===== config.mk =====
export PLATFORM = asap7
export DESIGN_NAME = mb_bank_arbiter_flat
export DESIGN_NICKNAME = d
export VERILOG_FILES = /design/src/rtl/mb_bank_arbiter_if.sv /design/src/rtl/mb_bank_arbiter.sv /design/src/flat_wrapper.sv
export SDC_FILE = /design/constraint.sdc
export NUM_CORES = 1
export LEC_CHECK = 0
export BUFFER_PORTS_ARGS = -buffer_cell BUFx2_ASAP7_75t_R
export CELL_PAD_IN_SITES_DETAIL_PLACEMENT = 1
export CELL_PAD_IN_SITES_GLOBAL_PLACEMENT = 2
export CORE_MARGIN = 2
export CORE_UTILIZATION = 30
export CORNER = WC
export DETAILED_ROUTE_END_ITERATION = 16
export GPL_TIMING_DRIVEN = 0
export PLACE_DENSITY_LB_ADDON = 0.1
export SYNTH_ARGS = -nofsm -noshare
export SYNTH_HDL_FRONTEND = slang
export SYNTH_SLANG_ARGS = --single-unit

===== constraint.sdc =====
# times in ps, capacitances in fF
create_clock -name clk -period 640 [get_ports clk]
set_input_delay 96 -clock clk [delete_from_list [all_inputs] [get_ports clk]]
set_output_delay 96 -clock clk [all_outputs]
set_load 1 [all_outputs]

===== src/rtl/mb_bank_arbiter_if.sv =====
// Bus bundle between requesters, the per-bank arbiter and the bank storage.
// The slave view belongs to the arbiter; the master view is its surroundings.
interface mb_bank_arbiter_if #(
   parameter int REQUESTERS = 3,
   parameter int DATA_WIDTH = 17,
   parameter int ADDR_WIDTH = 17
);
   logic [REQUESTERS-1:0]            rq_valid;
   logic [REQUESTERS-1:0]            rq_we;
   logic [REQUESTERS*ADDR_WIDTH-1:0] rq_addr;
   logic [REQUESTERS*DATA_WIDTH-1:0] rq_wdata;
   logic [REQUESTERS-1:0]            rq_ready;
   logic                             mem_ready;
   logic                             mem_en;
   logic                             mem_we;
   logic [ADDR_WIDTH-1:0]            mem_addr;
   logic [DATA_WIDTH-1:0]            mem_wdata;
   logic [DATA_WIDTH-1:0]            mem_rdata;
   logic [REQUESTERS-1:0]            rsp_valid;
   logic [DATA_WIDTH-1:0]            rsp_rdata;
   logic [31:0]                      txn_cnt;
   logic [REQUESTERS-1:0]            timeout;

   modport slave (
      input  rq_valid, rq_we, rq_addr, rq_wdata, mem_ready, mem_rdata,
      output rq_ready, mem_en, mem_we, mem_addr, mem_wdata,
             rsp_valid, rsp_rdata, txn_cnt, timeout
   );

   modport master (
      output rq_valid, rq_we, rq_addr, rq_wdata, mem_ready, mem_rdata,
      input  rq_ready, mem_en, mem_we, mem_addr, mem_wdata,
             rsp_valid, rsp_rdata, txn_cnt, timeout
   );
endinterface


===== src/rtl/mb_bank_arbiter.sv =====
// Round-robin arbiter in front of one single-port memory bank: grants one requester per
// cycle, rebases the address to the bank, tags reads for their 1-cycle response.
module mb_bank_arbiter #(
   parameter int REQUESTERS = 3,
   parameter int BANKS      = 2,
   parameter int BANK_ID    = 0,
   parameter int DATA_WIDTH = 17,
   parameter int ADDR_WIDTH = 17,
   parameter int TIME_OUT   = 3000
) (
   input  logic             clk,
   input  logic             rst,
   mb_bank_arbiter_if.slave bus
);
   localparam int PW = (REQUESTERS > 1) ? $clog2(REQUESTERS) : 1;
   localparam int WW = $clog2(TIME_OUT + 1);
   localparam longint BANK_SIZE = (((longint'(1) << ADDR_WIDTH) - 1) / BANKS) + 1;
   localparam logic [ADDR_WIDTH-1:0] BANK_BASE = ADDR_WIDTH'(BANK_SIZE * BANK_ID);
   localparam logic [PW:0]   REQ_N     = (PW+1)'(REQUESTERS);
   localparam logic [PW-1:0] LAST_ID   = PW'(REQUESTERS - 1);
   localparam logic [WW-1:0] WAIT_MAX  = WW'(TIME_OUT);
   localparam logic [WW-1:0] WAIT_TRIP = WW'(TIME_OUT - 1);

   logic [PW-1:0]         rr_ptr;
   logic [PW-1:0]         grant_id;
   logic                  grant;
   logic                  tag_valid;
   logic [PW-1:0]         tag_id;
   logic                  sel_we;
   logic [ADDR_WIDTH-1:0] sel_addr;
   logic [DATA_WIDTH-1:0] sel_wdata;
   logic [31:0]           txn_cnt_q;
   logic [WW-1:0]         wait_cnt [REQUESTERS];
   logic [REQUESTERS-1:0] timeout_q;

   // First valid requester at or after rr_ptr, wrapping modulo REQUESTERS.
   always_comb begin : scan
      logic       found;
      logic [PW:0] idx;
      found    = 1'b0;
      grant_id = '0;
      idx      = '0;
      for (int k = 0; k < REQUESTERS; k++) begin
         idx = {1'b0, rr_ptr} + (PW+1)'(k);
         if (idx >= REQ_N) idx = idx - REQ_N;
         if (!found && bus.rq_valid[idx[PW-1:0]]) begin
            found    = 1'b1;
            grant_id = idx[PW-1:0];
         end
      end
      grant = found && bus.mem_ready && !rst;
   end

   always_comb begin
      sel_we        = 1'b0;
      sel_addr      = '0;
      sel_wdata     = '0;
      bus.rq_ready  = '0;
      bus.rsp_valid = '0;
      for (int k = 0; k < REQUESTERS; k++) begin
         if (grant_id == PW'(k)) begin
            sel_we    = bus.rq_we[k];
            sel_addr  = bus.rq_addr[k*ADDR_WIDTH +: ADDR_WIDTH];
            sel_wdata = bus.rq_wdata[k*DATA_WIDTH +: DATA_WIDTH];
         end
         bus.rq_ready[k]  = grant && (grant_id == PW'(k));
         bus.rsp_valid[k] = tag_valid && !rst && (tag_id == PW'(k));
      end
   end

   assign bus.mem_en    = grant;
   assign bus.mem_we    = sel_we;
   assign bus.mem_addr  = sel_addr - BANK_BASE;
   assign bus.mem_wdata = sel_wdata;
   assign bus.rsp_rdata = bus.mem_rdata;
   assign bus.txn_cnt   = txn_cnt_q;
   assign bus.timeout   = timeout_q;

   always_ff @(posedge clk) begin
      if (rst) begin
         rr_ptr    <= '0;
         tag_valid <= 1'b0;
         tag_id    <= '0;
         txn_cnt_q <= '0;
         timeout_q <= '0;
         for (int k = 0; k < REQUESTERS; k++) wait_cnt[k] <= '0;
      end else begin
         tag_valid <= grant && !sel_we;
         tag_id    <= grant_id;
         if (grant) begin
            rr_ptr <= (grant_id == LAST_ID) ? '0 : grant_id + 1'b1;
            if (txn_cnt_q != '1) txn_cnt_q <= txn_cnt_q + 32'd1;
         end
         // Starvation: count cycles spent valid but not granted; the flag is sticky.
         for (int k = 0; k < REQUESTERS; k++) begin
            if (!bus.rq_valid[k] || bus.rq_ready[k]) begin
               wait_cnt[k] <= '0;
            end else begin
               if (wait_cnt[k] == WAIT_TRIP) timeout_q[k] <= 1'b1;
               if (wait_cnt[k] != WAIT_MAX) wait_cnt[k] <= wait_cnt[k] + 1'b1;
            end
         end
      end
   end
endmodule

===== src/flat_wrapper.sv =====
// flat-port wrapper written by rule: the top's interface ports become plain ports
module mb_bank_arbiter_flat 
#(
   parameter int REQUESTERS = 3,
   parameter int BANKS      = 2,
   parameter int BANK_ID    = 0,
   parameter int DATA_WIDTH = 17,
   parameter int ADDR_WIDTH = 17,
   parameter int TIME_OUT   = 3000
)
  (clk, rst, bus_rq_valid, bus_rq_we, bus_rq_addr, bus_rq_wdata, bus_mem_ready, bus_mem_rdata, bus_rq_ready, bus_mem_en, bus_mem_we, bus_mem_addr, bus_mem_wdata, bus_rsp_valid, bus_rsp_rdata, bus_txn_cnt, bus_timeout);
  mb_bank_arbiter_if #(.REQUESTERS(REQUESTERS), .DATA_WIDTH(DATA_WIDTH), .ADDR_WIDTH(ADDR_WIDTH)) bus_i ();
  input  logic clk;
  input  logic rst;
  input wire logic [$bits(bus_i.rq_valid)-1:0] bus_rq_valid;
  input wire logic [$bits(bus_i.rq_we)-1:0] bus_rq_we;
  input wire logic [$bits(bus_i.rq_addr)-1:0] bus_rq_addr;
  input wire logic [$bits(bus_i.rq_wdata)-1:0] bus_rq_wdata;
  input wire logic [$bits(bus_i.mem_ready)-1:0] bus_mem_ready;
  input wire logic [$bits(bus_i.mem_rdata)-1:0] bus_mem_rdata;
  output wire logic [$bits(bus_i.rq_ready)-1:0] bus_rq_ready;
  output wire logic [$bits(bus_i.mem_en)-1:0] bus_mem_en;
  output wire logic [$bits(bus_i.mem_we)-1:0] bus_mem_we;
  output wire logic [$bits(bus_i.mem_addr)-1:0] bus_mem_addr;
  output wire logic [$bits(bus_i.mem_wdata)-1:0] bus_mem_wdata;
  output wire logic [$bits(bus_i.rsp_valid)-1:0] bus_rsp_valid;
  output wire logic [$bits(bus_i.rsp_rdata)-1:0] bus_rsp_rdata;
  output wire logic [$bits(bus_i.txn_cnt)-1:0] bus_txn_cnt;
  output wire logic [$bits(bus_i.timeout)-1:0] bus_timeout;
  assign bus_i.rq_valid = bus_rq_valid;
  assign bus_i.rq_we = bus_rq_we;
  assign bus_i.rq_addr = bus_rq_addr;
  assign bus_i.rq_wdata = bus_rq_wdata;
  assign bus_i.mem_ready = bus_mem_ready;
  assign bus_i.mem_rdata = bus_mem_rdata;
  assign bus_rq_ready = bus_i.rq_ready;
  assign bus_mem_en = bus_i.mem_en;
  assign bus_mem_we = bus_i.mem_we;
  assign bus_mem_addr = bus_i.mem_addr;
  assign bus_mem_wdata = bus_i.mem_wdata;
  assign bus_rsp_valid = bus_i.rsp_valid;
  assign bus_rsp_rdata = bus_i.rsp_rdata;
  assign bus_txn_cnt = bus_i.txn_cnt;
  assign bus_timeout = bus_i.timeout;
  mb_bank_arbiter #(.REQUESTERS(REQUESTERS), .BANKS(BANKS), .BANK_ID(BANK_ID), .DATA_WIDTH(DATA_WIDTH), .ADDR_WIDTH(ADDR_WIDTH), .TIME_OUT(TIME_OUT)) u_core (.clk(clk), .rst(rst), .bus(bus_i));
endmodule

===== asap7_excerpts/config.mk =====
# Excerpt of asap7/config.mk
# The design's config.mk overrides what is set with ?=.
export DONT_USE_CELLS          = *x1p*_ASAP7* *xp*_ASAP7*
export DONT_USE_CELLS          += SDF* ICG*
export MIN_ROUTING_LAYER       ?= M2
export MIN_CLK_ROUTING_LAYER   ?= M4
export MAX_ROUTING_LAYER       ?= M7

===== asap7_excerpts/tech.lef =====
# Excerpt of asap7/lef/asap7_tech_1x_201209.lef
LAYER M2
  TYPE ROUTING ;
  DIRECTION HORIZONTAL ;
  WIDTH 0.018 ;
  PITCH 0.045 0.036 ;
END M2
LAYER M3
  TYPE ROUTING ;
  DIRECTION VERTICAL ;
  PITCH 0.036 ;
  WIDTH 0.018 ;
END M3
LAYER M4
  TYPE ROUTING ;
  DIRECTION HORIZONTAL ;
  PITCH 0.048 ;
  WIDTH 0.024 ;
END M4
LAYER M5
  TYPE ROUTING ;
  DIRECTION VERTICAL ;
  PITCH 0.048 ;
  WIDTH 0.024 ;
END M5
LAYER M6
  TYPE ROUTING ;
  DIRECTION HORIZONTAL ;
  PITCH 0.064 ;
  WIDTH 0.032 ;
END M6
LAYER M7
  TYPE ROUTING ;
  DIRECTION VERTICAL ;
  PITCH 0.064 ;
  WIDTH 0.032 ;
  TYPE ROUTING ;
  DIRECTION VERTICAL ;
END M7
# Excerpt of asap7/lef/asap7sc7p5t_28_R_1x_220121a.lef
SITE asap7sc7p5t
  CLASS CORE ;
  SIZE 0.054 BY 0.270 ;
END asap7sc7p5t

===== asap7_excerpts/setRC.tcl =====
# Excerpt of asap7/setRC.tcl
# kohm/um and fF/um, for estimates until the routed wires are extracted.
set_layer_rc -layer M2 -resistance 4.62311E-02 -capacitance 1.84542E-01
set_layer_rc -layer M3 -resistance 3.63251E-02 -capacitance 1.53955E-01
set_layer_rc -layer M4 -resistance 2.03083E-02 -capacitance 1.89434E-01
set_layer_rc -layer M5 -resistance 1.93005E-02 -capacitance 1.71593E-01
set_layer_rc -layer M6 -resistance 1.18619E-02 -capacitance 1.76146E-01
set_layer_rc -layer M7 -resistance 1.25311E-02 -capacitance 1.47030E-01
set_wire_rc -signal -resistance 3.23151E-02 -capacitance 1.73323E-01
set_wire_rc -clock -resistance 5.13971E-02 -capacitance 1.44549E-01

===== asap7_excerpts/cells.lib =====
/* Parts of the Liberty data used for synthesis and timing (excerpt, values as in the source).
   Cells: for some kinds of gate, the type with the most instances after synthesis (run 1). Some
   cells of the worst setup path after layout (run 1) are included. Delay tables are given for some
   arcs of that path, cut to the rows and columns near its slews and loads. Where several tables fit
   an arc's edges, the slowest sets its delay; tables that set no delay on this path are left out.
   The other tables are samples, cut to their first index points. All files have the units and
   conditions of the first. Everything else is left out. */
/* asap7/lib/NLDM/asap7sc7p5t_AO_RVT_SS_nldm_211120.lib.gz */
library (asap7sc7p5t_AO_RVT_SS_nldm_211120) {
  delay_model : table_lookup;
  capacitive_load_unit (1,ff);
  leakage_power_unit : "1pW";
  time_unit : "1ps";
  voltage_unit : "1V";
  input_threshold_pct_fall : 50;
  input_threshold_pct_rise : 50;
  nom_temperature : 100;
  nom_voltage : 0.63;
  output_threshold_pct_fall : 50;
  output_threshold_pct_rise : 50;
  slew_lower_threshold_pct_fall : 10;
  slew_lower_threshold_pct_rise : 10;
  slew_upper_threshold_pct_fall : 90;
  slew_upper_threshold_pct_rise : 90;
  operating_conditions (PVT_0P63V_100C) {
    process : 1;
    temperature : 100;
    voltage : 0.63;
  }
  lu_table_template (delay_template_7x7_x1) {
    variable_1 : input_net_transition;
    variable_2 : total_output_net_capacitance;
  }
  cell (AO21x1_ASAP7_75t_R) {
    area : 0.08748;
    leakage_power () {
      value : 1595.57;
    }
    pin (Y) {
      direction : output;
      function : "(A1 * A2) + (B)";
      max_capacitance : 46.08;
    }
    pin (A1) {
      direction : input;
      capacitance : 0.514506;
      rise_capacitance : 0.514506;
      fall_capacitance : 0.50706;
    }
    pin (A2) {
      direction : input;
      capacitance : 0.528252;
      rise_capacitance : 0.528014;
      fall_capacitance : 0.528252;
    }
    pin (B) {
      direction : input;
      capacitance : 0.529141;
      rise_capacitance : 0.525341;
      fall_capacitance : 0.529141;
    }
  }
  cell (AO22x1_ASAP7_75t_R) {
    area : 0.13122;
    pin (Y) {
      direction : output;
      function : "(A1 * A2) + (B1 * B2)";
      max_capacitance : 46.08;
      timing () {
        related_pin : "A2";
        timing_sense : positive_unate;
        timing_type : combinational;
        when : "(A1 * !B1 * B2)";
        cell_fall (delay_template_7x7_x1) {
          index_1 ("10, 20, 40");
          index_2 ("1.44, 2.88");
          values ( \
            "43.5684, 51.9828", \
            "45.9847, 54.4012", \
            "50.7434, 59.1676" \
          );
        }
      }
    }
    pin (A1) {
      direction : input;
      capacitance : 0.347415;
      rise_capacitance : 0.347415;
      fall_capacitance : 0.346017;
    }
    pin (A2) {
      direction : input;
      capacitance : 0.380679;
      rise_capacitance : 0.378304;
      fall_capacitance : 0.380679;
    }
    pin (B1) {
      direction : input;
      capacitance : 0.36981;
      rise_capacitance : 0.36981;
      fall_capacitance : 0.365026;
    }
    pin (B2) {
      direction : input;
      capacitance : 0.395381;
      rise_capacitance : 0.395381;
      fall_capacitance : 0.395198;
    }
  }
}
/* asap7/lib/NLDM/asap7sc7p5t_INVBUF_RVT_SS_nldm_220122.lib.gz */
library (asap7sc7p5t_INVBUF_RVT_SS_nldm_211120) {
  lu_table_template (delay_template_7x7_x1) {
    variable_1 : input_net_transition;
    variable_2 : total_output_net_capacitance;
  }
  cell (BUFx2_ASAP7_75t_R) {
    area : 0.0729;
    leakage_power () {
      value : 1885.9;
    }
    pin (Y) {
      direction : output;
      function : "A";
      max_capacitance : 92.16;
      timing () {
        related_pin : "A";
        timing_sense : positive_unate;
        timing_type : combinational;
        cell_fall (delay_template_7x7_x1) {
          index_1 ("5, 10, 20, 40, 80");
          index_2 ("1.44, 2.88, 5.76, 11.52");
          values ( \
            "27.6902, 32.3373, 40.2369, 54.6986", \
            "29.3422, 33.9744, 41.8852, 56.3616", \
            "32.9584, 37.607, 45.5072, 60.0092", \
            "39.9892, 44.6455, 52.5143, 66.8659", \
            "51.0861, 56.051, 64.2226, 78.8034" \
          );
        }
      }
    }
    pin (A) {
      direction : input;
      capacitance : 0.5065;
      rise_capacitance : 0.5065;
      fall_capacitance : 0.506375;
    }
  }
  cell (INVx1_ASAP7_75t_R) {
    area : 0.04374;
    pin (Y) {
      direction : output;
      function : "!A";
      max_capacitance : 46.08;
      timing () {
        related_pin : "A";
        timing_sense : negative_unate;
        timing_type : combinational;
        cell_fall (delay_template_7x7_x1) {
          index_1 ("20, 40, 80, 160");
          index_2 ("0.72, 1.44, 2.88, 5.76");
          values ( \
            "13.3213, 17.2632, 24.2587, 38.2193", \
            "17.9629, 23.5335, 31.9242, 45.8725", \
            "24.2246, 32.2549, 44.0278, 61.344", \
            "32.7812, 43.8698, 60.0924, 84.6722" \
          );
        }
      }
    }
    pin (A) {
      direction : input;
      capacitance : 0.578766;
      rise_capacitance : 0.578766;
      fall_capacitance : 0.578112;
    }
  }
}
/* asap7/lib/NLDM/asap7sc7p5t_OA_RVT_SS_nldm_211120.lib.gz */
library (asap7sc7p5t_OA_RVT_SS_nldm_211120) {
  lu_table_template (delay_template_7x7_x1) {
    variable_1 : input_net_transition;
    variable_2 : total_output_net_capacitance;
  }
  cell (OA21x2_ASAP7_75t_R) {
    area : 0.10206;
    pin (Y) {
      direction : output;
      function : "(A1 * B) + (A2 * B)";
      max_capacitance : 92.16;
      timing () {
        related_pin : "A2";
        timing_sense : positive_unate;
        timing_type : combinational;
        cell_fall (delay_template_7x7_x1) {
          index_1 ("20, 40, 80");
          index_2 ("1.44, 2.88");
          values ( \
            "40.2472, 45.5464", \
            "46.4492, 51.7218", \
            "56.8295, 62.3002" \
          );
        }
      }
    }
    pin (A1) {
      direction : input;
      capacitance : 0.513005;
      rise_capacitance : 0.508331;
      fall_capacitance : 0.513005;
    }
    pin (A2) {
      direction : input;
      capacitance : 0.542924;
      rise_capacitance : 0.542924;
      fall_capacitance : 0.542145;
    }
    pin (B) {
      direction : input;
      capacitance : 0.531608;
      rise_capacitance : 0.531608;
      fall_capacitance : 0.525547;
    }
  }
}
/* asap7/lib/NLDM/asap7sc7p5t_SEQ_RVT_SS_nldm_220123.lib */
library (asap7sc7p5t_SEQ_RVT_SS_nldm_220123) {
  lu_table_template (delay_template_7x7) {
    variable_1 : input_net_transition;
    variable_2 : total_output_net_capacitance;
  }
  power_lut_template (passive_power_template_7x1) {
    variable_1 : input_transition_time;
  }
  cell (DFFHQNx1_ASAP7_75t_R) {
    area : 0.2916;
    leakage_power () {
      value : 3148.24;
    }
    pin (QN) {
      direction : output;
      function : "IQN";
      max_capacitance : 46.08;
      timing () {
        related_pin : "CLK";
        timing_sense : non_unate;
        timing_type : rising_edge;
        cell_rise (delay_template_7x7) {
          index_1 ("20, 40");
          index_2 ("1.44, 2.88");
          values ( \
            "82.0118, 94.5251", \
            "88.81, 101.323" \
          );
        }
      }
    }
    pin (CLK) {
      direction : input;
      capacitance : 0.446638;
      rise_capacitance : 0.446567;
      fall_capacitance : 0.446638;
      internal_power () {
        when : "(!D * !QN)";
        fall_power (passive_power_template_7x1) {
          index_1 ("5, 10, 20");
          values ( \
            "0.451302, 0.449199, 0.445102" \
          );
        }
      }
    }
    pin (D) {
      direction : input;
      capacitance : 0.524726;
      rise_capacitance : 0.524726;
      fall_capacitance : 0.518657;
    }
    ff (IQN,IQNN) {
      clocked_on : "CLK";
      next_state : "!D";
    }
  }
}
/* asap7/lib/NLDM/asap7sc7p5t_SIMPLE_RVT_SS_nldm_211120.lib.gz */
library (asap7sc7p5t_SIMPLE_RVT_SS_nldm_211120) {
  lu_table_template (delay_template_7x7_x1) {
    variable_1 : input_net_transition;
    variable_2 : total_output_net_capacitance;
  }
  cell (AND2x2_ASAP7_75t_R) {
    area : 0.08748;
    pin (Y) {
      direction : output;
      function : "(A * B)";
      max_capacitance : 92.16;
      timing () {
        related_pin : "B";
        timing_sense : positive_unate;
        timing_type : combinational;
        cell_fall (delay_template_7x7_x1) {
          index_1 ("10, 20, 40");
          index_2 ("1.44, 2.88");
          values ( \
            "30.1334, 34.8366", \
            "33.7086, 38.4094", \
            "40.9098, 45.5245" \
          );
        }
      }
    }
    pin (A) {
      direction : input;
      capacitance : 0.447496;
      rise_capacitance : 0.447496;
      fall_capacitance : 0.437154;
    }
    pin (B) {
      direction : input;
      capacitance : 0.490388;
      rise_capacitance : 0.489888;
      fall_capacitance : 0.490388;
    }
  }
}

# [Cells and area after synthesis (run 1), for the excerpt's cell types]
[synth_cell_usage] lib_cell="AO21x1" count=80 area_um2=6.998
[synth_cell_usage] lib_cell="DFFHQNx1" count=76 area_um2=22.162
[synth_cell_usage] lib_cell="BUFx2" count=58 area_um2=4.228
[synth_cell_usage] lib_cell="INVx1" count=58 area_um2=2.537
[synth_cell_usage] lib_cell="AND2x2" count=48 area_um2=4.199
[synth_cell_usage] lib_cell="OA21x2" count=9 area_um2=0.919
[synth_cell_usage] lib_cell="AO22x1" count=2 area_um2=0.262
[synth_cell_usage] lib_cell="types not in the excerpt (26)" count=283 area_um2=30.385
[synth_cell_usage] lib_cell="total" count=614 area_um2=71.690

# [Worst setup path after layout (run 1), arc by arc]
# Extracted parasitics: loads include the wires, and delays are computed at the effective capacitance, not at the whole load.
[layout_launch] path_kind="reg2out" launch_clock_arrival_ps=91.8
[layout_arcs] lib_cell="DFFHQNx1" pins="CLK -> QN" edges="rise -> rise" input_wire_delay_ps=0.0 in_slew_ps=36.1 output_load_fF=2.17 cell_delay_ps=93.7 t_out_ps=185.4
[layout_arcs] lib_cell="INVx1" pins="A -> Y" edges="rise -> fall" input_wire_delay_ps=0.3 in_slew_ps=49.7 output_load_fF=2.33 cell_delay_ps=31.2 t_out_ps=216.9
[layout_arcs] lib_cell="AO22x1" pins="A2 -> Y" edges="fall -> fall" input_wire_delay_ps=0.1 in_slew_ps=35.1 output_load_fF=1.62 cell_delay_ps=50.5 t_out_ps=267.6
[layout_arcs] lib_cell="OA21x2" pins="A2 -> Y" edges="fall -> fall" input_wire_delay_ps=0.2 in_slew_ps=26.7 output_load_fF=2.05 cell_delay_ps=44.5 t_out_ps=312.2
[layout_arcs] lib_cell="BUFx2" pins="A -> Y" edges="fall -> fall" input_wire_delay_ps=0.2 in_slew_ps=21.2 output_load_fF=7.13 cell_delay_ps=49.0 t_out_ps=361.4
[layout_arcs] lib_cell="BUFx3" pins="A -> Y" edges="fall -> fall" input_wire_delay_ps=0.2 in_slew_ps=44.4 output_load_fF=7.24 cell_delay_ps=49.2 t_out_ps=410.9
[layout_arcs] lib_cell="AND2x2" pins="B -> Y" edges="fall -> fall" input_wire_delay_ps=1.1 in_slew_ps=33.6 output_load_fF=0.62 cell_delay_ps=35.9 t_out_ps=447.9
[layout_arcs] lib_cell="AO21x1" pins="B -> Y" edges="fall -> fall" input_wire_delay_ps=0.1 in_slew_ps=11.4 output_load_fF=0.72 cell_delay_ps=32.8 t_out_ps=480.8
[layout_arcs] lib_cell="BUFx2" pins="A -> Y" edges="fall -> fall" input_wire_delay_ps=0.1 in_slew_ps=15.6 output_load_fF=1.86 cell_delay_ps=32.6 t_out_ps=513.4
[layout_capture] t_arrival_ps=513.7 required_ps=544.0 setup_slack_ps=30.3

==> flow_summary.json, run 1 <==
{
  "outcome": "finished, final reports clean",
  "numPortBuffers": 203,
  "end_kind": "primary output",
  "synth_cells": 614,
  "setup_viol": 0,
  "r2r_start": "u_core.bus.txn_cnt[22]$_SDFFE_PP0P_",
  "max_freq_mhz": 1640,
  "final.setup_skew_ps": 7.231,
  "instances_no_fill": 947,
  "vias": 6308,
  "clkSlewWorstSetupHoldPaths_ps": 36,
  "cts_tree": "built",
  "die_w_um": 19.46,
  "clock_sinks": 76,
  "dr_wl_m3_um": 945,
  "dieArea_sq_um": 378.6,
  "rows": 56,
  "hold_buffers": 0,
  "hold_ws_ps": 40.89,
  "drive_gt1_share_pct": 51.74,
  "die_h_um": 19.46,
  "place.gp.congestion": 0.5599,
  "r2r_cells": 8,
  "synth_nets": 742,
  "cts_buffer_depth": 2,
  "grt_pass1_wl_um": 3582,
  "htreeDepth": 3,
  "cp.arrival_ps": 514,
  "drt-wirelength-per-cell_um": 2.488,
  "min_period_ps": 609.7,
  "synth_warnings": 1,
  "clk_latency_ps": 94,
  "relSlewSlack_pct": 65.17,
  "root_buffer": "BUFx4",
  "place_hpwl_um": 1961,
  "tns_ps": 0,
  "avgSynthCellArea_sq_um": 0.1168,
  "routed_wirelength_um": 2356,
  "finalCritPeriodShare_pct": 95.27,
  "worstMarginPinSlew_ps": 111.5,
  "yosysSeqAreaShare_pct": 30.91,
  "top_layer_used": "M5",
  "synth.area.top_cells": "DFFHQNx1 31%, AO21x1 9.8%, OA211x2 8.1%, BUFx2 5.9%, AND2x2 5.9%",
  "placed_cells": 929,
  "ant_nets": 0,
  "maxCapViolCount": 0,
  "yosysTopAreaCell": "DFFHQNx1",
  "dominantRegCellSynth": "DFFHQNx1",
  "rrSetupSlack_ps": 115,
  "drc": 0,
  "synth.ff_latch_count": 76,
  "p_leak_nw": 1229,
  "firstDrtPassIters": 4,
  "numCtsBuffers": 9,
  "n_antenna_cell": 0,
  "routed-wl-m4_um": 448,
  "yosysTopAreaCellShare_pct": 30.91,
  "worstSetupStartpointType": "register",
  "pin_count": 222,
  "grt_start_max_net_pins": 14,
  "area_delta_synth_final_pct": 28.27,
  "power_density_nw_per_um2": 2817,
  "core_sq_um": 232.7,
  "slew_violations": 0,
  "grt_pass1_vias": 6485,
  "nFillCells": 1553,
  "synth_area_sq_um": 71.69,
  "startpoint": "u_core.rr_ptr[1]$_SDFFE_PP0P_",
  "drt_iter0_drc": 98,
  "reg2reg_to": "u_core.bus.txn_cnt[17]$_SDFFE_PP0P_",
  "rsz0062_at_grt": "no",
  "critical_path.max_fanout": 10,
  "m2_length_um": 833,
  "final_nets": 958,
  "hold_viol": 0,
  "track_usage_pct": 7.326,
  "required_ps": 544,
  "start_util_pct": 30.81,
  "criticalPathCategory": "reg -> out",
  "grt_overflow": 0,
  "crit_end": "bus_mem_wdata[9]",
  "synth.distinct_cells": 33,
  "hold_path_class": "in -> reg",
  "async_flop_share_pct": 0,
  "via_per_inst": 6.661,
  "ir_worst_vdd_uv": 1053,
  "holdPathStages": 3
}
metrics by stage:
| stage | instance area [sq um] | setup slack [ps] | util, % | power (mW) |
|---|---|---|---|---|
| global route | 91.96 | 8.148 | 39.52 | 0.2675 |
| detailed placement | 89.75 | 80.11 | 38.57 | 0.1801 |
| floorplan | 71.69 | 162.0 | - | 0.1542 |
| CTS | 91.80 | 12.97 | 39.45 | 0.2611 |
| global placement | 89.75 | 82.89 | 38.57 | 0.1798 |
| finish | 91.96 | 30.26 | 39.52 | 0.2590 |
logic make-up (layout without fill, tap and decap cells):
family	after synthesis	count (layout)	share of synthesized area (%)
AO/OA/AOI/OAI	177	177	26.56
XOR/XNOR	11	11	2.461
buffers and inverters	126	347	11.02
flip-flops	76	76	30.91
AND/OR/NAND/NOR	224	224	29.04
cells in the mapped netlist (3+ instances only):
master     n
AOI211x1   4
AO21x1    80
DFFHQNx1  76
AO31x2     3
OA21x2     9
AND2x2    48
OR5x1      7
OA211x2   50
AND4x1     5
INVx1     58
BUFx3      4
NAND2x1   24
AOI21x1    7
OR4x1     26
BUFx6f     5
OR2x2     16
NOR2x1    17
NOR3x1     4
XOR2x2     9
AND5x1     4
AND3x1    43
BUFx2     58
OR3x1     27
OAI21x1   17
worst max-delay path, stage by stage, from the launching register on:
cell and delay (ps):
DFFHQNx1 94, INVx1 31, AO22x1 51, OA21x2 44, BUFx2 49, BUFx3 49, AND2x2 36, AO21x1 33
BUFx2 33
worst min path at each step:
stage	from	end	slack [ps]
finish	bus_rq_we[0]	u_core.tag_valid$_SDFF_PP0_	41
global route	bus_rq_we[0]	u_core.tag_valid$_SDFF_PP0_	38
CTS	bus_rq_we[0]	u_core.tag_valid$_SDFF_PP0_	38
detailed placement	u_core.bus.timeout[0]$_SDFFE_PP0P_	u_core.bus.timeout[0]$_SDFFE_PP0P_	79
global placement	u_core.bus.timeout[0]$_SDFFE_PP0P_	u_core.bus.timeout[0]$_SDFFE_PP0P_	79
floorplan	u_core.bus.timeout[0]$_SDFFE_PP0P_	u_core.bus.timeout[0]$_SDFFE_PP0P_	76
placed cells by master, fill, tap and decap left out, types with 9 or more instances in the layout:
cell type,n
XOR2x2,9
OR3x1,27
OAI21x1,17
DFFHQNx1,76
NAND2x1,24
OA211x2,50
INVx1,58
OR2x2,16
BUFx2,263
AO21x1,80
NOR2x1,17
OR4x1,26
AND3x1,43
AND2x2,48
OA21x2,9
BUFx4,9
per-layer routing:
metal	up-vias	global-route usage, %
M1	2565	-
M2	3268	13.92
M3	379	12.15
M4	96	7.599
M5	0	2.963
M6	0	0
M7	-	0
registers in the layout, indices dropped and copies added, names as in the netlist:
signal	cells
u_core.bus.timeout	3
u_core.bus.txn_cnt	32
u_core.rr_ptr	2
u_core.tag_id	2
u_core.tag_valid	1
u_core.wait_cnt	36
layout make-up:
cell class                 count  area, sq um  area share [%]
timing repair buffer         205        14.94           16.25
tap                          112        3.266           3.552
clock inverter                 3       0.2916          0.3171
inverter                      59        2.595           2.822
sequential                    76        22.16           24.10
multi-input combinational    412        41.63           45.27
clock buffer                  13        1.750           1.903
buffer                        67        5.322           5.787
report_power, final:
group          leakage [nW]  switching (mW)  internal [mW]
logic                  1000          0.0270         0.0345
registers               192         0.00115          0.111
clock network          36.8          0.0410         0.0428
total                  1230          0.0691          0.189
timing repair:
item / CTS / global route
setup buffers: 0 / 2
gates resized for setup: 0 / 1
setup endpoints to repair: 0 / 28
No activity file was read; power rests on OpenSTA's default activity.
==> run 2: changes to the inputs <==
Settings changed: PLACE_DENSITY set to 0.95, PLACE_DENSITY_LB_ADDON 0.1 to not set, SLEW_MARGIN set to 10.
==> run 2 against run 1 <==
  * Clock-buffer cell count is 1 higher
  * Sequential power hardly changed
  * Core utilization is 0.094 points lower
  * Flip-flop and latch count stayed put
  * Die area stayed put
  * Clock power is 11% lower
  * Largest cell class unchanged
==> flow_summary.json, run 2 (synthesis gave the netlist of run 1 again) <==
{
  "outcome": "finished, final reports clean",
  "holdPathStages": 3,
  "final_cell_mix": "260 x BUFx2, 80 x AO21x1, 76 x DFFHQNx1",
  "die_w_um": 19.46,
  "r2r_start": "u_core.bus.txn_cnt[22]$_SDFFE_PP0P_",
  "routed_wirelength_um": 2233,
  "grt_overflow": 0,
  "p_switching_mw": 0.06625,
  "hold_path_class": "in -> reg",
  "slew_violations": 0,
  "power_density_nw_per_um2": 2719,
  "largest_reg_flops": 36,
  "pwr-share-seq_pct": 45.2,
  "ant_nets": 0,
  "rsz0062_at_grt": "yes",
  "cts_tree": "built",
  "min_from": "bus_rq_we[2]",
  "finalCritPeriodShare_pct": 95.43,
  "final.setup_skew_ps": 6.955,
  "r2r_cells": 8,
  "m2_usage_pct": 12.68,
  "maxCapViolCount": 0,
  "clkSlewWorstSetupHoldPaths_ps": 37,
  "total_power_mw": 0.2495,
  "place_hpwl_um": 1835,
  "drt-wirelength-per-cell_um": 2.358,
  "reg2reg_to": "u_core.bus.txn_cnt[17]$_SDFFE_PP0P_",
  "start_util_pct": 30.81,
  "cp.arrival_ps": 515,
  "pin_count": 222,
  "dieArea_sq_um": 378.6,
  "track_usage_pct": 6.927,
  "vias": 6383,
  "tns_ps": 0,
  "m3_usage_pct": 12.25,
  "critical_path.max_fanout": 10,
  "drive_gt1_share_pct": 51.74,
  "setup_viol": 0,
  "worstSetupStartpointType": "register",
  "via_per_inst": 6.740,
  "htreeDepth": 3,
  "max_freq_mhz": 1637,
  "final_common_cell": "BUFx2",
  "area_delta_synth_final_pct": 27.96,
  "relSlewSlack_pct": 69.12,
  "n_antenna_cell": 0,
  "criticalPathCategory": "reg -> out",
  "end_kind": "primary output",
  "min_period_ps": 610.7,
  "p_int_mw": 0.1820,
  "use_m4_pct": 5.922,
  "clk_latency_ps": 95,
  "hold_viol": 0,
  "core_sq_um": 232.7,
  "p_leak_nw": 1224,
  "grt_start_max_net_pins": 13,
  "power.share.clock_pct": 29.8,
  "holdPathEnd": "u_core.tag_valid$_SDFF_PP0_",
  "die_h_um": 19.46,
  "rrSetupSlack_ps": 124,
  "root_buffer": "BUFx4",
  "drc": 0,
  "ir_worst_vdd_uv": 990.3,
  "regMostFlops": "u_core.wait_cnt",
  "drt_iter0_drc": 93,
  "place.gp.congestion": 0.5700,
  "swShare_pct": 26.55,
  "cts_buffer_depth": 2,
  "firstDrtPassIters": 4,
  "numPortBuffers": 203,
  "gr-max-usage-layer": "M2",
  "worstMarginPinSlew_ps": 98.82,
  "grt_pass1_wl_um": 3361,
  "numCtsBuffers": 9,
  "final_nets": 958,
  "pwr-share-comb_pct": 25.0,
  "rows": 56,
  "clock_sinks": 76,
  "required_ps": 544,
  "grt_pass1_vias": 6255
}
## run 2: cell types whose count changed in the layout (fill, tap and decap cells not counted)
| cell | delta |
|---|---|
| INVx6 | -1 |
| BUFx3 | +4 |
| BUFx24 | -1 |
| BUFx10 | +1 |
| BUFx2 | -3 |
## run 2: stage by stage
stage	hold slack [ps]	instance area (sq um)	cells	worst slack, ps	util, %
after floorplan	76.21	71.69	614	162.0	-
after detailed placement	86.34	89.75	929	76.92	38.57
after global routing	29.06	91.74	947	-0.1842	39.42
after global placement	85.66	89.75	929	75.96	38.57
after CTS	33.88	91.52	945	0.5255	39.33
final	35.22	91.74	947	29.27	39.42
## run 2: what timing repair did
action / CTS / global route
pin swaps: 1 / 1
setup buffers: 0 / 2
gates resized for setup: 0 / 3
hold buffers: 0 / 0
setup endpoints to repair: 1 / 28
## run 2: metal layers
metal | vias to the layer above | wire length [um]
M1 | 2565 | -
M6 | 0 | 0
M5 | 0 | 176
M3 | 406 | 944
M7 | - | 0
M2 | 3287 | 763
M4 | 125 | 348
## run 2: power by group through the flow
| stage | Clock, mW | Combinational [mW] | Sequential [mW] |
|---|---|---|---|
| floorplan | 0 | 0.0370 | 0.117 |
| global placement | 0 | 0.0625 | 0.117 |
| detailed placement | 0 | 0.0626 | 0.117 |
| CTS | 0.0751 | 0.0628 | 0.113 |
| global route | 0.0785 | 0.0659 | 0.113 |
| finish | 0.0743 | 0.0623 | 0.113 |
## run 2: how the worst max path moves through the flow
stage	from	end	cells past startpoint
2_1_floorplan	u_core.bus.txn_cnt[22]$_SDFFE_PP0P_	u_core.bus.txn_cnt[19]$_SDFFE_PP0P_	8
4_1_cts	u_core.rr_ptr[1]$_SDFFE_PP0P_	bus_mem_wdata[4]	8
3_5_place_dp	bus_rq_valid[0]	bus_mem_wdata[4]	9
6_report	u_core.rr_ptr[1]$_SDFFE_PP0P_	bus_mem_wdata[11]	8
5_1_grt	u_core.rr_ptr[1]$_SDFFE_PP0P_	bus_mem_wdata[11]	8
3_3_place_gp	bus_rq_valid[0]	bus_mem_wdata[4]	9
## run 2: layout make-up
cell class,instances,area (sq um)
Buffer,67,5.351
Clock buffer,14,1.589
Clock inverter,2,0.1750
Fill cell,1560,141.0
Inverter,59,2.595
Multi-Input combinational cell,412,41.63
Sequential cell,76,22.16
Tap cell,112,3.266
Timing Repair Buffer,205,14.97
## run 2: worst max-delay path, cell delays in order (launching register included)
cell      delay (ps)
DFFHQNx1          90
BUFx3             37
OA21x2            54
OAI21x1           21
BUFx2             56
BUFx2             64
AO21x1            39
AO21x1            27
BUFx2             28
==> run 3: changes to the inputs <==
Settings changed: CORE_UTILIZATION 30 to 27, PLACE_DENSITY 0.95 to 0.91.
Clock period 640 ps to 560 ps, I/O delays scaled along.
==> run 3 against run 2 <==
  * Critical path depth is the same
  * Critical endpoint is now bus_mem_wdata[12]
  * Clock skew shrank 0.49 ps
  * Setup slack worse by 23 ps
  * Largest power group unchanged
  * Global-route usage is 0.21 points lower
  * Final area up 3.9%
  * Routed wire length rose by 6.0%
  * Non-clock buffer count grew 12
  * Via count is 3.1% higher
  * Combinational power rose by 31%
  * Clock power up 24%
  * Largest cell class unchanged
  * Highest routed layer unchanged
  * Sequential power is 14% higher
==> flow_summary.json, run 3 (synthesis gave the netlist of run 1 again) <==
{
  "p_leak_nw": 1315,
  "relSlewSlack_pct": 68.99,
  "cts_buffer_depth": 2,
  "maxCapViolCount": 0,
  "drt_iter0_drc": 180,
  "hold_viol": 0,
  "worstMarginPinSlew_ps": 99.23,
  "regMostFlops": "u_core.wait_cnt",
  "area_delta_synth_final_pct": 33.01,
  "critical_path.max_fanout": 10,
  "use_m4_pct": 8.138,
  "grt_overflow": 0,
  "root_buffer": "BUFx4",
  "r2r_start": "u_core.bus.txn_cnt[22]$_SDFFE_PP0P_",
  "via_per_inst": 6.822,
  "rsz0062_at_grt": "yes",
  "rows": 59,
  "setup_viol": 0,
  "holdPathStages": 3,
  "ant_nets": 0,
  "firstDrtPassIters": 4,
  "crit_family": "buffers and inverters",
  "outcome": "finished, final reports clean",
  "worstPathBufferInverterCount": 4,
  "holdPathEnd": "u_core.tag_valid$_SDFF_PP0_",
  "die_h_um": 20.29,
  "worstSetupStartpointType": "register",
  "n_antenna_cell": 0,
  "pin_count": 222,
  "vias": 6583,
  "m2_length_um": 774,
  "worst_path_most_repeated_cell": "BUFx3",
  "r2r_cells": 8,
  "finalCritPeriodShare_pct": 98.91,
  "gr-max-usage-layer": "M2",
  "min_period_ps": 553.9,
  "drt-wirelength-per-cell_um": 2.454,
  "htreeDepth": 3,
  "m2_usage_pct": 11.97,
  "min_from": "bus_rq_we[2]",
  "die_w_um": 20.29,
  "largest_reg_flops": 36,
  "end_kind": "primary output",
  "max_freq_mhz": 1805,
  "clkSlewWorstSetupHoldPaths_ps": 41,
  "start_util_pct": 27.78,
  "final.setup_skew_ps": 6.467,
  "numPortBuffers": 203,
  "grt_pass1_vias": 6390,
  "worstPathCellList": "BUFx3, AND3x1, OA21x2, BUFx6f, BUFx12f, AND2x2, AO21x1, BUFx3",
  "track_usage_pct": 6.720,
  "criticalPathCategory": "reg -> out",
  "grt_start_max_net_pins": 15,
  "clk_latency_ps": 96,
  "place_hpwl_um": 1978,
  "dieArea_sq_um": 411.8,
  "drc": 0,
  "hold_path_class": "in -> reg",
  "total_power_mw": 0.3030,
  "m3_usage_pct": 11.89,
  "reg2reg_to": "u_core.bus.txn_cnt[17]$_SDFFE_PP0P_",
  "ir_worst_vdd_uv": 2007,
  "final_common_cell": "BUFx2",
  "max_stage_delay_ps": 98,
  "final_nets": 970,
  "drive_gt1_share_pct": 52.77,
  "cp.arrival_ps": 470,
  "numCtsBuffers": 9,
  "grt_pass1_wl_um": 3507,
  "place.gp.congestion": 0.5975,
  "routed-wl-m4_um": 557,
  "required_ps": 476,
  "rrSetupSlack_ps": 39,
  "final_cell_mix": "214 x BUFx2, 80 x AO21x1, 76 x DFFHQNx1",
  "core_sq_um": 258.1,
  "clock_sinks": 76,
  "slew_violations": 0,
  "routed_wirelength_um": 2368,
  "power_density_nw_per_um2": 3177,
  "utilization_pct": 36.95,
  "cts_tree": "built",
  "critPathSlowestCell": "DFFHQNx1",
  "dr_wl_m3_um": 973
}
-- run 3: layer usage --
metal | share of wire, % | vias to the layer above
M7 | 0 | -
M6 | 0 | 0
M5 | 2.6 | 0
M4 | 24 | 81
M3 | 41 | 495
M2 | 33 | 3418
M1 | - | 2589
-- run 3: worst reg2reg max path, stage delays in order (launching register included) --
cell and delay [ps]:
DFFHQNx1 109, OR5x1 77, BUFx6f 37, OR4x1 59
BUFx6f 37, NAND3x1 50, BUFx3 64, OA211x2 48
BUFx3 24
-- run 3: how the worst max path moves through the flow --
stage	slack, ps	from	to	depth (start not counted)
global route	-15	u_core.rr_ptr[1]$_SDFFE_PP0P_	bus_mem_addr[13]	8
finish	6	u_core.rr_ptr[1]$_SDFFE_PP0P_	bus_mem_wdata[12]	8
global placement	19	bus_rq_valid[0]	bus_mem_wdata[8]	9
floorplan	82	u_core.bus.txn_cnt[22]$_SDFFE_PP0P_	u_core.bus.txn_cnt[19]$_SDFFE_PP0P_	8
detailed placement	16	bus_rq_valid[0]	bus_mem_wdata[10]	9
CTS	0.4	u_core.rr_ptr[1]$_SDFFE_PP0P_	bus_mem_addr[5]	7
-- run 3: repair_timing --
action,4_1_cts,5_1_grt
resized for setup,40,48
setup buffers,9,4
gates cloned,0,1
hold buffers,0,0
endpoints found under the hold margin,0,0
pin swaps,3,7
setup endpoints to repair,35,37
-- run 3: report_power, final --
group / switching [mW] / internal [mW]
registers: 0.00135 / 0.127
logic: 0.0331 / 0.0476
clock network: 0.0490 / 0.0435
-- run 3: area by class of cell --
class | count | area [sq um]
fillers | 1669 | 162.7
flip-flops and latches | 76 | 22.16
well taps | 118 | 3.441
repair buffers | 217 | 16.80
plain buffers | 67 | 6.240
clock buffers | 11 | 1.473
inverters | 59 | 2.610
clock inverters | 5 | 0.6853
multi-input cells | 412 | 41.95
-- run 3: per-stage QoR --
stage	area, sq um	setup TNS [ps]	cells	hold slack, ps	setup slack (ps)
3_5_place_dp	89.93	0	935	86.72	16.28
4_1_cts	93.85	0	960	18.56	0.4231
6_report	95.35	0	965	23.18	6.119
3_3_place_gp	89.93	0	935	86.51	19.42
5_1_grt	95.35	-295.3	965	16.42	-15.37
2_1_floorplan	71.69	0	614	76.21	82.00
